<file path="src/rtl/mem_port_arbiter.sv">
// Arbitrates one single-port unified memory between fetch (IF) and data (MEM) requesters.
// Optional stall counters are built when MEM_ARB_PERF_EN is defined.
module mem_port_arbiter #(
  parameter int ADDR_W     = 32,
  parameter int DATA_W     = 32,
  parameter int MEM_LAT    = 2,
  parameter int STARVE_MAX = 4
) (
  input  logic              clk,
  input  logic              reset,
  input  logic              if_req,
  input  logic [ADDR_W-1:0] if_addr,
  input  logic              if_flush,
  output logic              if_ready,
  output logic [DATA_W-1:0] if_rdata,
  input  logic              dm_req,
  input  logic              dm_we,
  input  logic [ADDR_W-1:0] dm_addr,
  input  logic [DATA_W-1:0] dm_wdata,
  output logic              dm_ready,
  output logic [DATA_W-1:0] dm_rdata,
  output logic              mem_en,
  output logic              mem_we,
  output logic [ADDR_W-1:0] mem_addr,
  output logic [DATA_W-1:0] mem_wdata,
  input  logic [DATA_W-1:0] mem_rdata,
  output logic              stall_f,
  output logic              stall_m,
  output logic [15:0]       perf_fstall,
  output logic [15:0]       perf_mstall,
  output logic [1:0]        dbg_state,
  output logic [3:0]        dbg_streak
);

  typedef enum logic [1:0] {IDLE = 2'd0, RD_WAIT = 2'd1, WR_ACK = 2'd2} state_t;

  localparam logic [2:0] LAT_INIT   = 3'(MEM_LAT - 1);
  localparam logic [3:0] STARVE_LIM = 4'(STARVE_MAX);

  // Handshake: a requester holds req and its operands until its ready pulse;
  // ready is only given while req is still high, and rdata is zero otherwise.
  state_t     state_q, state_d;
  logic       owner_q, owner_d;  // 1 = data port owns the in-flight access
  logic [2:0] lat_cnt_q, lat_cnt_d;
  logic [3:0] streak_q, streak_d;
  logic       drop_q, drop_d;

  logic issue, fetch_forced, grant_d, grant_f, complete;

  always_comb begin
    issue        = (state_q == IDLE) && !reset;
    fetch_forced = if_req && (streak_q == STARVE_LIM);
    grant_d      = issue && dm_req && !fetch_forced;
    grant_f      = issue && if_req && !grant_d;
    complete     = (state_q == RD_WAIT) && (lat_cnt_q == 3'd0);
  end

  always_comb begin
    state_d   = state_q;
    owner_d   = owner_q;
    lat_cnt_d = lat_cnt_q;
    streak_d  = streak_q;
    drop_d    = drop_q;
    case (state_q)
      IDLE: begin
        drop_d = 1'b0;
        if (grant_d) begin
          owner_d   = 1'b1;
          lat_cnt_d = LAT_INIT;
          state_d   = dm_we ? WR_ACK : RD_WAIT;
          if (!if_req)                     streak_d = 4'd0;
          else if (streak_q != STARVE_LIM) streak_d = streak_q + 4'd1;
        end else begin
          streak_d = 4'd0;
          if (grant_f) begin
            owner_d   = 1'b0;
            lat_cnt_d = LAT_INIT;
            state_d   = RD_WAIT;
          end
        end
      end
      RD_WAIT: begin
        if (!owner_q && if_flush) drop_d = 1'b1;
        if (lat_cnt_q == 3'd0) begin
          state_d = IDLE;
          drop_d  = 1'b0;
        end else begin
          lat_cnt_d = lat_cnt_q - 3'd1;
        end
      end
      WR_ACK:  state_d = IDLE;
      default: state_d = IDLE;
    endcase
  end

  always_ff @(posedge clk or posedge reset) begin
    if (reset) begin
      state_q   <= IDLE;
      owner_q   <= 1'b0;
      lat_cnt_q <= 3'd0;
      streak_q  <= 4'd0;
      drop_q    <= 1'b0;
    end else begin
      state_q   <= state_d;
      owner_q   <= owner_d;
      lat_cnt_q <= lat_cnt_d;
      streak_q  <= streak_d;
      drop_q    <= drop_d;
    end
  end

  always_comb begin
    mem_en    = grant_d || grant_f;
    mem_we    = grant_d && dm_we;
    mem_addr  = grant_d ? dm_addr : (grant_f ? if_addr : '0);
    mem_wdata = grant_d ? dm_wdata : '0;
    // A flush in the completion cycle itself must also swallow the fetch.
    if_ready  = complete && !owner_q && if_req && !drop_q && !if_flush;
    dm_ready  = ((complete && owner_q) || (state_q == WR_ACK)) && dm_req;
    if_rdata  = if_ready ? mem_rdata : '0;
    dm_rdata  = (dm_ready && state_q == RD_WAIT) ? mem_rdata : '0;
    stall_f   = if_req && !if_ready;
    stall_m   = dm_req && !dm_ready;
    dbg_state  = state_q;
    dbg_streak = streak_q;
  end

`ifdef MEM_ARB_PERF_EN
  logic [15:0] perf_fstall_q, perf_fstall_d;
  logic [15:0] perf_mstall_q, perf_mstall_d;

  always_comb begin
    perf_fstall_d = perf_fstall_q;
    perf_mstall_d = perf_mstall_q;
    if (stall_f && perf_fstall_q != 16'hFFFF) perf_fstall_d = perf_fstall_q + 16'd1;
    if (stall_m && perf_mstall_q != 16'hFFFF) perf_mstall_d = perf_mstall_q + 16'd1;
  end

  always_ff @(posedge clk or posedge reset) begin
    if (reset) begin
      perf_fstall_q <= 16'd0;
      perf_mstall_q <= 16'd0;
    end else begin
      perf_fstall_q <= perf_fstall_d;
      perf_mstall_q <= perf_mstall_d;
    end
  end

  assign perf_fstall = perf_fstall_q;
  assign perf_mstall = perf_mstall_q;
`else
  assign perf_fstall = 16'd0;
  assign perf_mstall = 16'd0;
`endif

endmodule

</file>
<file path="config.mk">
export PLATFORM = ihp-sg13g2
export DESIGN_NAME = mem_port_arbiter
export DESIGN_NICKNAME = d
export VERILOG_FILES = /design/src/rtl/mem_port_arbiter.sv
export SDC_FILE = /design/constraint.sdc
export NUM_CORES = 1
export LEC_CHECK = 0
export ABC_CLOCK_PERIOD_IN_PS = 1320
export BUFFER_PORTS_ARGS = -buffer_cell sg13g2_buf_2
export CAP_MARGIN = 15
export CORE_MARGIN = 35
export CORE_UTILIZATION = 28
export CTS_CLUSTER_DIAMETER = 40
export DETAILED_ROUTE_END_ITERATION = 6
export PLACE_DENSITY = 0.71
export SYNTH_ARGS = -nofsm -noshare
export SYNTH_HDL_FRONTEND = slang
export SYNTH_SLANG_ARGS = --single-unit
</file>
<file path="constraint.sdc">
create_clock -name clk -period 1.32 [get_ports clk]
set_input_delay 0.066 -clock clk [delete_from_list [all_inputs] [get_ports clk]]
set_output_delay 0.066 -clock clk [all_outputs]
set_load 0.1 [all_outputs]
</file>
==> results of run 1 <==
[cells by family after synthesis]
| group | Yosys count | synth area share |
|---|---|---|
| xor gates and xnor gates | 2 | 0.00850 |
| buffers and inverters | 71 | 0.152 |
| other | 1 | 0.00212 |
| and+or+nand+nor | 198 | 0.549 |
| AOI/OAI and AO/OA | 46 | 0.125 |
| muxes | 1 | 0.00531 |
| DFF | 11 | 0.158 |
[stage by stage]
stage,setup WS [ns],instances,hold slack [ns]
after floorplan,-0.0589,361,0.135
after global placement,0.117,616,0.217
after detailed placement,-0.0173,616,0.253
after CTS,-0.0390,638,0.0550
[Yosys cell counts]
| cell type | number | area (sq um) |
|---|---|---|
| nand2_1 | 5 | 36.3 |
| mux2_1 | 1 | 18.1 |
| xor2_1 | 2 | 29.0 |
| and3_1 | 18 | 229 |
| a21o_1 | 2 | 25.4 |
| buf_2 | 8 | 72.6 |
| and2_1 | 85 | 771 |
| nand2b_1 | 3 | 27.2 |
| or3_1 | 1 | 12.7 |
| buf_1 | 58 | 421 |
| tielo | 1 | 7.26 |
| a22oi_1 | 1 | 10.8 |
| nor2b_1 | 4 | 36.3 |
| nor3_1 | 1 | 9.07 |
| or2_1 | 2 | 18.1 |
| nor2_1 | 5 | 36.3 |
| inv_1 | 5 | 27.2 |
| nand3b_1 | 4 | 50.8 |
| a21oi_1 | 37 | 336 |
| o21ai_1 | 6 | 54.4 |
| dfrbpq_1 | 11 | 539 |
| nand4_1 | 1 | 10.9 |
| nand3_1 | 68 | 617 |
| nor4_2 | 1 | 21.8 |
[repair_timing]
item | in CTS
setup endpoints to repair | 117
resized for setup | 77
pin swaps | 16
setup buffers | 18
cloned | 0
==> summary.txt, run 1 <==
Synth
  – Synth cell types: 24
  – Mapped Area: 3420 sq um
  – Seq/Total Area, Yosys: 0.158
  – Cell count after synthesis: 330
  – Seq cells post-synth: 11
  – Synth warn: 1
  – Mapped Avg Cell Area: 10.4 sq um

Global routing
  – Pin count of the biggest net entering global routing: 9
  – Initial antenna violation count: 0

CTS
  – Hold_buf cts: 0
  – Clk root buf: buf_4
  – H-Tree Depth: 1
  – CTS sink cnt: 11
  – Clock tree buffer depth: 2
  – CTS buffer count: 3

Floorplan
  – Die W: 180 um
  – I/O pins: 306
  – Die height: 180 um
  – Num rows: 28
  – Starting Density: 0.292

Run status
  – Outcome: stopped before the end
  – Error message: [ERROR DPL-0033] detailed placement checks failed during check placement.
  – Failing step: global routing (5_1_grt)

STA
  – Kind of the worst endpoint: primary output
  – Post-GRT worst EP: if_rdata[0]

Placed design
  – Count of input and output buffers: 273
  – Routability cong.: approximately 0.64
  – Hpwl dp: 26800 um
  – Post-DP Area: between 10000 and 15000 sq um
==> run 2: changes to the inputs <==
--- a/config.mk
+++ b/config.mk
@@ -9,10 +9,9 @@
 export BUFFER_PORTS_ARGS = -buffer_cell sg13g2_buf_2
 export CAP_MARGIN = 15
 export CORE_MARGIN = 35
-export CORE_UTILIZATION = 28
-export CTS_CLUSTER_DIAMETER = 40
+export CORE_UTILIZATION = 20
 export DETAILED_ROUTE_END_ITERATION = 6
-export PLACE_DENSITY = 0.71
+export PLACE_DENSITY_LB_ADDON = 0.15
 export SYNTH_ARGS = -nofsm -noshare
 export SYNTH_HDL_FRONTEND = slang
 export SYNTH_SLANG_ARGS = --single-unit
==> run 2 against run 1 <==
The run now ends clean. Synthesized cell count did not move. Area after synthesis did not move.
==> summary.txt, run 2 <==
Finish
  – Fill count: 697
  – Share of cells above drive strength 1: 0.689
  – Highest-count cells in the layout ignoring fill and taps: 149 x buf_2, 135 x buf_16, 80 x and2_2
  – Max FFs per register: 4
  – Synthesis-to-finish area growth: 245%
  – Most common cell after layout, fill and taps aside: buf_2
  – Fin nets: approximately 790
  – Non-Filler Instances: between 600 and 700
  – Diodes inserted: 0

Critical path
  – R2R cell count: 6
  – Slowest stage delay, CP: 0.18 ns
  – CP Cell Sequence: or3_1, buf_1, nor4_2, buf_8, buf_8, and2_2, buf_16
  – Critical path class: reg2out
  – Crit path required time: 1.25 ns
  – CP arrival: 1.24 ns
  – Critical Path Most Common Cell: buf_8
  – Worst setup EP type: output port
  – Worst setup SP type: register
  – Critical-path top delay cell: dfrbpq_2
  – Crit path max fanout: 8

Floorplan
  – Core area: 16300 sq um
  – Number of tapcells: 0
  – Die W: 201 um
  – Die height: between 200 and 250 um
  – Die area: 40300 sq um
  – Num rows: 33
  – I/O pins: around 310
  – Starting Density: 0.210

STA
  – Slew HR: 0.893
  – Maximum clock frequency: between 700 and 800 MHz
  – Pins over their fanout limit: 0
  – Crit path time final: 1.30 ns
  – Max Slew Vio Count: 0
  – Hold Vio Cnt, Final: 0
  – RSZ-0062 raised after global routing: true
  – Worst slew pin tran: between 0.2 and 0.3 ns
  – Final setup viols: 0
  – Crit share post-route: 0.988
  – Clock Skew: approximately 0.0015 ns

Synth
  – Seq cells post-synth: 11
  – Synth cell count leaders: 85 x and2_1, 68 x nand3_1, 58 x buf_1
  – Synth warn: 1
  – Yosys top cell area share: 0.226
  – Area leader, netlist: and2_1
  – Seq/Total Area, Yosys: 0.158
  – Dominant synthesized flop cell: dfrbpq_1
  – Cell count after synthesis: 330
  – Mapped Avg Cell Area: 10.4 sq um
  – Synth cell types: 24
  – Mapped Area: 3420 sq um
  – Synth area leaders: and2_1 23%, nand3_1 18%, dfrbpq_1 16%
  – Most common cell in the netlist: and2_1

Pwr
  – Pwr Density: 365 nW/um^2
  – Leak Pwr: 0.519 uW
  – Peak VDD IR: 4.53 mV
  – Power, Total: ~4300 uW

CTS
  – CTS tree: built
  – H-Tree Depth: 1
  – CTS clk-pin slew, worst paths: roughly 0.04 ns
  – Clk root buf: buf_4
  – Skew-Pair Late Insertion Delay: ~0.17 ns
  – CTS buffer count: 3
  – Clock tree buffer depth: 2
  – CTS sink cnt: 11

Detailed routing
  – Initial drt markers: 201
  – # DRC: 0
  – Routed via count: ~3300
  – Via density per instance: 5.13
  – Routed wire per std cell: 41.7 um
  – Routed Antenna Nets: 0
  – Post-Route WL: 27200 um
  – Drt pass-1 iters: 4

Global routing
  – GRT Util Overall: 0.0834
  – Pin count of the biggest net entering global routing: 9
  – GRT overflow: 0
  – Vias in the first global route: 3413
  – Global-route wire length before repair: 34300 um
  – Initial antenna violation count: 0

Worst hold path
  – Hold Crit Depth: 2
  – Worst min path class: in2reg

Placed design
  – Placed Cells: 619
  – Routability cong.: approximately 0.64
  – Count of input and output buffers: roughly 270
  – Hpwl dp: 24200 um

Run status
  – Outcome: finished clean

Run
  – Max-Cap Viols: 0
[run 2: cell counts after synthesis]
Identical to the previous run, type by type.
[run 2: repair_timing]
action	4_1_cts	5_1_grt
gates resized for setup	47	34
setup buffers	8	21
hold buffers	0	0
pin swaps	9	30
endpoints found under the setup margin	98	121
[run 2: final timing paths]
kind                                             end  slack, ns                       from
min reg2reg                 lat_cnt_q[2]$_DFFE_PP0P_       0.30   lat_cnt_q[2]$_DFFE_PP0P_
max                                      if_rdata[1]       0.02   lat_cnt_q[1]$_DFFE_PP0P_
max reg2reg                 dbg_state[0]$_DFFE_PP0P_       0.31  dbg_streak[1]$_DFFE_PP0P_
min                         dbg_state[0]$_DFFE_PP0P_       0.06                      dm_we
max in group asynchronous         drop_q$_DFFE_PP0P_       0.81                      reset
min in group asynchronous  dbg_streak[2]$_DFFE_PP0P_       0.24                      reset
[run 2: per-stage QoR]
stage	hold slack (ns)	worst slack, ns	TNS, ns	util	area [sq um]
2_1_floorplan	0.135	-0.0589	-1.84	-	4130
3_3_place_gp	0.216	0.0945	0	0.681	11100
3_5_place_dp	0.234	0.0162	0	0.681	11100
4_1_cts	0.0515	-0.00113	-0.00140	0.695	11300
5_1_grt	0.0596	-0.0735	-2.83	0.723	11800
6_report	0.0554	0.0161	0	0.723	11800
[run 2: where the power goes]
part	total (uW)	internal (uW)	switching, uW
logic	3560	1520	2040
registers	582	543	39.8
clock network	157	85.8	70.8
[run 2: cell type report]
| type | instances | area, sq um | area share |
|---|---|---|---|
| sequential | 11 | 552 | 0.0468 |
| clock inverter | 1 | 5.44 | 0.000462 |
| multi-input combinational | 247 | 2690 | 0.228 |
| clock buffer | 3 | 43.5 | 0.00370 |
| timing repair buffer | 353 | 8230 | 0.699 |
| inverter | 5 | 27.2 | 0.00231 |
| tie | 32 | 232 | 0.0197 |
[run 2: cells by family (layout without fill, tap and decap cells)]
kind of cell | count (synthesis) | count (layout) | synth area share
buffers and inverters | 71 | 362 | 0.152
xor gates and xnor gates | 2 | 2 | 0.00850
AOI/OAI and AO/OA | 46 | 46 | 0.125
DFF | 11 | 11 | 0.158
and+or+nand+nor | 198 | 198 | 0.549
muxes | 1 | 1 | 0.00531
other | 1 | 32 | 0.00212
[run 2: layer usage]
| layer | GRT usage | wire length (um) | vias to the layer above |
|---|---|---|---|
| Metal5 | 0 | 0 | - |
| Metal4 | 0.000220 | 327 | 0 |
| Metal3 | 0.151 | 13500 | 55 |
| Metal2 | 0.185 | 13300 | 1596 |
| Metal1 | - | - | 1692 |
[run 2: critical path: cells and delay by family, from the launching register on]
family / cells / cell delay, ns
buffers and inverters: 4 / 0.43
DFF: 1 / 0.18
and+or+nand+nor: 3 / 0.45
Power figures use the tool's default switching activity.
==> run 3: changes to the inputs <==
--- a/config.mk
+++ b/config.mk
@@ -5,13 +5,13 @@
 export SDC_FILE = /design/constraint.sdc
 export NUM_CORES = 1
 export LEC_CHECK = 0
-export ABC_CLOCK_PERIOD_IN_PS = 1320
+export ABC_AREA = 0
+export ABC_CLOCK_PERIOD_IN_PS = 1400
 export BUFFER_PORTS_ARGS = -buffer_cell sg13g2_buf_2
 export CAP_MARGIN = 15
 export CORE_MARGIN = 35
 export CORE_UTILIZATION = 20
 export DETAILED_ROUTE_END_ITERATION = 6
-export PLACE_DENSITY_LB_ADDON = 0.15
 export SYNTH_ARGS = -nofsm -noshare
 export SYNTH_HDL_FRONTEND = slang
 export SYNTH_SLANG_ARGS = --single-unit
==> constraint.sdc (replaced) <==
create_clock -name clk -period 1.4 [get_ports clk]
set_input_delay 0.07 -clock clk [delete_from_list [all_inputs] [get_ports clk]]
set_output_delay 0.07 -clock clk [all_outputs]
set_load 0.1 [all_outputs]
==> run 3 against run 2 <==
Critical path depth down 1. Clock skew fell by 0.00066 ns. Die area unchanged. Cell count fell by 3.1%. Sequential power decreased by 4.3%. Non-clock buffer count down 20. Via count decreased by 1.8%. Critical path type unchanged. Largest cell class unchanged. Largest power group unchanged. Highest routed layer unchanged.
==> summary.txt, run 3 (synthesized netlist as in run 2, its figures left out) <==
Finish
  – Highest-count cells in the layout ignoring fill and taps: 159 x buf_2, 95 x buf_16, 69 x and2_2
  – Synthesis-to-finish area growth: 202%
  – Layout Utilization: 0.634
  – Non-Filler Instances: 632
  – Max FFs per register: 4
  – Diodes inserted: 0
  – Share of cells above drive strength 1: 0.685
  – Fin nets: about 770
  – Most common cell after layout, fill and taps aside: buf_2
  – Fill count: 787

Detailed routing
  – Via density per instance: approximately 5.2
  – Routed via count: roughly 3300
  – Drt pass-1 iters: 4
  – # DRC: 0
  – Post-Route WL: roughly 26000 um
  – Routed Antenna Nets: 0
  – Initial drt markers: 195
  – Routed wire per std cell: 40.7 um

Global routing
  – GRT Util Overall: 0.0782
  – Initial antenna violation count: 0
  – Global-route wire length before repair: 32200 um
  – GRT overflow: 0
  – Pin count of the biggest net entering global routing: 9
  – Vias in the first global route: approximately 3300

Floorplan
  – Core area: 16300 sq um
  – Number of tapcells: 0
  – Starting Density: 0.210
  – Die height: around 200 um
  – Die W: 201 um
  – Die area: 40300 sq um
  – Num rows: 33
  – I/O pins: 306

Critical path
  – R2R cell count: 6
  – Critical path class: reg2out
  – Crit path required time: around 1.3 ns
  – CP arrival: 1.28 ns
  – Worst setup SP type: register
  – Crit path max fanout: 6
  – Worst setup EP type: output port

STA
  – Maximum clock frequency: 742 MHz
  – Final setup viols: 0
  – Pins over their fanout limit: 0
  – Crit path time final: 1.35 ns
  – Max Slew Vio Count: 0
  – Clock Skew: 0.000796 ns
  – RSZ-0062 raised after global routing: true
  – Crit share post-route: 0.963
  – Slew HR: 0.900
  – Worst slew pin tran: 0.252 ns
  – Fin Hold WS: 0.0417 ns
  – Final worst slack: slightly above 0.05 ns
  – Hold Vio Cnt, Final: 0

CTS
  – Clock tree buffer depth: 2
  – CTS tree: built
  – CTS buffer count: 3
  – Clk root buf: buf_4
  – CTS clk-pin slew, worst paths: 0.04 ns
  – Skew-Pair Late Insertion Delay: roughly 0.17 ns
  – CTS sink cnt: 11
  – H-Tree Depth: 1

Placed design
  – Placed Cells: 615
  – Routability cong.: 0.647
  – Hpwl dp: 23200 um
  – Place WS: 0.0500 ns
  – Count of input and output buffers: 273

Pwr
  – Peak VDD IR: 4.49 mV
  – Flop pwr share: 0.150
  – Switching pwr: 1970 uW
  – Internal power: 1760 uW
  – Combinational power share: 0.811
  – Power, Total: about 3700 uW
  – Leak Pwr: 0.562 uW
  – Clk pwr share: 0.039
  – Pwr Density: 361 nW/um^2
  – Switch share: 0.528

Worst hold path
  – Worst min path class: in2reg
  – Hold Crit Depth: 2

Run
  – Max-Cap Viols: 0

Run status
  – Outcome: finished clean
==> run 3: cell types whose count changed in the layout (fill, tap and decap cells not counted), sizes merged <==
cell / delta
buf: -20
==> run 3: repair_timing <==
| action | in CTS | in global routing |
|---|---|---|
| setup endpoints to repair | 84 | 120 |
| setup buffers | 12 | 3 |
| hold buffers | 0 | 0 |
| pin swaps | 3 | 5 |
| resized for setup | 41 | 51 |
==> run 3: metal layers <==
metal / vias up / routed length, um / track usage
Metal2: 1574 / 13800 / 0.192
Metal5: - / 0 / 0
Metal4: 0 / 462 / 0.00110
Metal3: 59 / 11500 / 0.127
Metal1: 1649 / - / -
==> run 3: cell type report <==
type / count / area (sq um) / area share
Clock buffer: 3 / 43.5 / 0.00422
Clock inverter: 1 / 5.44 / 0.000527
Inverter: 5 / 27.2 / 0.00264
Multi-Input combinational cell: 247 / 2670 / 0.259
Sequential cell: 11 / 553 / 0.0536
Tie cell: 32 / 232 / 0.0225
Timing Repair Buffer: 333 / 6790 / 0.658
==> run 3: through the flow <==
stage	TNS [ns]	cell area, sq um
after floorplan	-0.269	3960
after global placement	0	9750
after detailed placement	0	9750
after CTS	0	10100
after global routing	-0.0933	10300
final	0	10300
==> run 3: critical path, cell delays in order (launching register included) <==
cell and delay, ns:
dfrbpq_2 0.20, or3_1 0.17, o21ai_1 0.15, and3_2 0.19, buf_2 0.12, and2_1 0.11
buf_4 0.17
==> run 3: worst paths after layout <==
check,start,endpoint,slack [ns]
max,lat_cnt_q[1]$_DFFE_PP0P_,dm_rdata[19],0.05
min,dm_we,dbg_state[0]$_DFFE_PP0P_,0.04
max reg2reg,dbg_state[0]$_DFFE_PP0P_,lat_cnt_q[0]$_DFFE_PP0P_,0.34
min reg2reg,lat_cnt_q[2]$_DFFE_PP0P_,lat_cnt_q[2]$_DFFE_PP0P_,0.30
max in group asynchronous,reset,lat_cnt_q[2]$_DFFE_PP0P_,0.90
min in group asynchronous,reset,dbg_streak[1]$_DFFE_PP0P_,0.23
==> run 3: power by group through the flow <==
stage	clock network (uW)	logic (uW)	registers [uW]
detailed placement	0	2830	563
finish	147	3020	557
floorplan	0	1610	634
global route	160	3120	563
global placement	0	2790	560
CTS	149	2930	558
==> run 4: changes to the inputs <==
--- a/config.mk
+++ b/config.mk
@@ -12,6 +12,7 @@
 export CORE_MARGIN = 35
 export CORE_UTILIZATION = 20
 export DETAILED_ROUTE_END_ITERATION = 6
+export HOLD_SLACK_MARGIN = 0.1
 export SYNTH_ARGS = -nofsm -noshare
 export SYNTH_HDL_FRONTEND = slang
 export SYNTH_SLANG_ARGS = --single-unit
==> run 4 against run 3 <==
Design area grew 0.16%. Sequential share of layout area hardly changed. Sequential power barely moved. Critical path depth is the same. Largest power group unchanged. Sequential cell count is the same.
==> summary.txt, run 4 (synthesized netlist as in run 2, its figures left out) <==
Critical path
  – Critical path class: reg2out
  – Worst setup path start: lat_cnt_q[1]$_DFFE_PP0P_
  – Crit path required time: 1.33 ns
  – Crit path max fanout: 6
  – Worst setup EP type: output port
  – Reg-to-Reg End: lat_cnt_q[0]$_DFFE_PP0P_
  – R2r setup slk: 0.34 ns
  – Worst setup SP type: register
  – CP arrival: 1.28 ns
  – Worst r2r src: dbg_state[0]$_DFFE_PP0P_
  – R2R cell count: 6

Floorplan
  – Die W: 201 um
  – Die height: about 200 um
  – Number of tapcells: 0
  – Num rows: 33
  – Starting Density: 0.210
  – Core area: 16300 sq um
  – I/O pins: 306
  – Die area: a little over 40000 sq um

Worst hold path
  – Worst min path class: in2reg
  – Worst hold path startpoint: if_flush
  – WHS Endpoint: drop_q$_DFFE_PP0P_
  – Hold Crit Depth: 3

Pwr
  – Pwr Density: 360 nW/um^2
  – Power, Total: 3730 uW
  – Peak VDD IR: 4.51 mV
  – Leak Pwr: ~0.56 uW

Detailed routing
  – Drt pass-1 iters: 4
  – Routed Antenna Nets: 0
  – Via density per instance: 5.20
  – Post-Route WL: 25800 um
  – Initial drt markers: 187
  – Routed via count: about 3300
  – # DRC: 0
  – Routed wire per std cell: 40.7 um

STA
  – Clock Skew: 0.000796 ns
  – Max Slew Vio Count: 0
  – Worst slew pin tran: roughly 0.25 ns
  – Crit path time final: 1.35 ns
  – Pins over their fanout limit: 0
  – Final worst slack: 0.0507 ns
  – Maximum clock frequency: 741 MHz
  – RSZ-0062 raised after global routing: true
  – Slew HR: 0.900
  – Hold Vio Cnt, Final: 0
  – Crit share post-route: 0.964
  – Final setup viols: 0

Global routing
  – Initial antenna violation count: 0
  – Global-route wire length before repair: 32300 um
  – GRT overflow: 0
  – Vias in the first global route: 3280
  – GRT Util Overall: 0.0784
  – Pin count of the biggest net entering global routing: 9

Finish
  – Register area: 553 sq um
  – Max FFs per register: 4
  – Fill count: 786
  – Diodes inserted: 0
  – Non-Filler Instances: 633
  – Synthesis-to-finish area growth: 203%
  – Share of cells above drive strength 1: 0.684
  – Highest-count cells in the layout ignoring fill and taps: 159 x buf_2, 95 x buf_16, 69 x and2_2
  – Most common cell after layout, fill and taps aside: buf_2
  – Area of the multi-input gates: 2670 sq um
  – Fin nets: 768

Placed design
  – Place WS: 0.0500 ns
  – Hpwl dp: 23200 um
  – Placed Cells: between 600 and 700
  – Routability cong.: 0.647
  – Count of input and output buffers: 273

CTS
  – Skew-Pair Late Insertion Delay: 0.17 ns
  – H-Tree Depth: 1
  – CTS clk-pin slew, worst paths: roughly 0.04 ns
  – Clk root buf: buf_4
  – CTS sink cnt: 11
  – CTS buffer count: 3
  – CTS tree: built
  – Clock tree buffer depth: 2

Run
  – Max-Cap Viols: 0

Run status
  – Outcome: finished clean
run 4: cell count changes in the layout (fill, tap and decap cells not counted), sizes merged:
cell         change
dlygate4sd3      +1
run 4: how the worst max path moves through the flow:
stage                   end  cells past startpoint
6_report       dm_rdata[19]                      6
5_1_grt        dm_rdata[19]                      6
4_1_cts        mem_addr[14]                      6
3_5_place_dp   if_rdata[17]                      6
3_3_place_gp   dm_rdata[29]                      6
2_1_floorplan  if_rdata[23]                      5
run 4: area by class of cell:
type	instances	share of cell area
Inverter	5	0.00263
Clock buffer	3	0.00421
Multi-Input combinational cell	247	0.258
Tie cell	32	0.0225
Clock inverter	1	0.000526
Sequential cell	11	0.0535
Timing Repair Buffer	334	0.658
run 4: stage by stage:
stage          hold slack (ns)  area, sq um  TNS, ns   util
2_1_floorplan            0.139         3960   -0.269      -
3_3_place_gp             0.219         9750        0  0.598
3_5_place_dp             0.217         9750        0  0.598
4_1_cts                  0.104        10100        0  0.620
5_1_grt                  0.125        10300  -0.0933  0.635
6_report                 0.113        10300        0  0.635
run 4: repair_timing:
| action | in CTS | in global routing |
|---|---|---|
| gates resized for setup | 41 | 51 |
| pin swaps | 3 | 5 |
| hold buffers | 1 | 0 |
| endpoints found under the setup margin | 84 | 120 |
| setup buffers | 12 | 3 |
| endpoints found under the hold margin | 2 | 0 |
run 4: metal layers:
metal   routed length, um  up-vias  track usage
Metal1                  -     1652            -
Metal2              14000     1586        0.193
Metal3              11400       56        0.127
Metal4                293        0      0.00110
Metal5                  0        -            0
run 4: worst max-delay path, stage by stage (launching register included):
cell      delay, ns
dfrbpq_2       0.20
or3_1          0.17
o21ai_1        0.15
and3_2         0.19
buf_2          0.12
and2_1         0.11
buf_4          0.17
run 4: power by group:
group | switching (uW) | total [uW] | internal [uW]
registers | 42.6 | 557 | 514
logic | 1860 | 3020 | 1160
clock network | 65.7 | 147 | 80.8
total | 1970 | 3730 | 1760
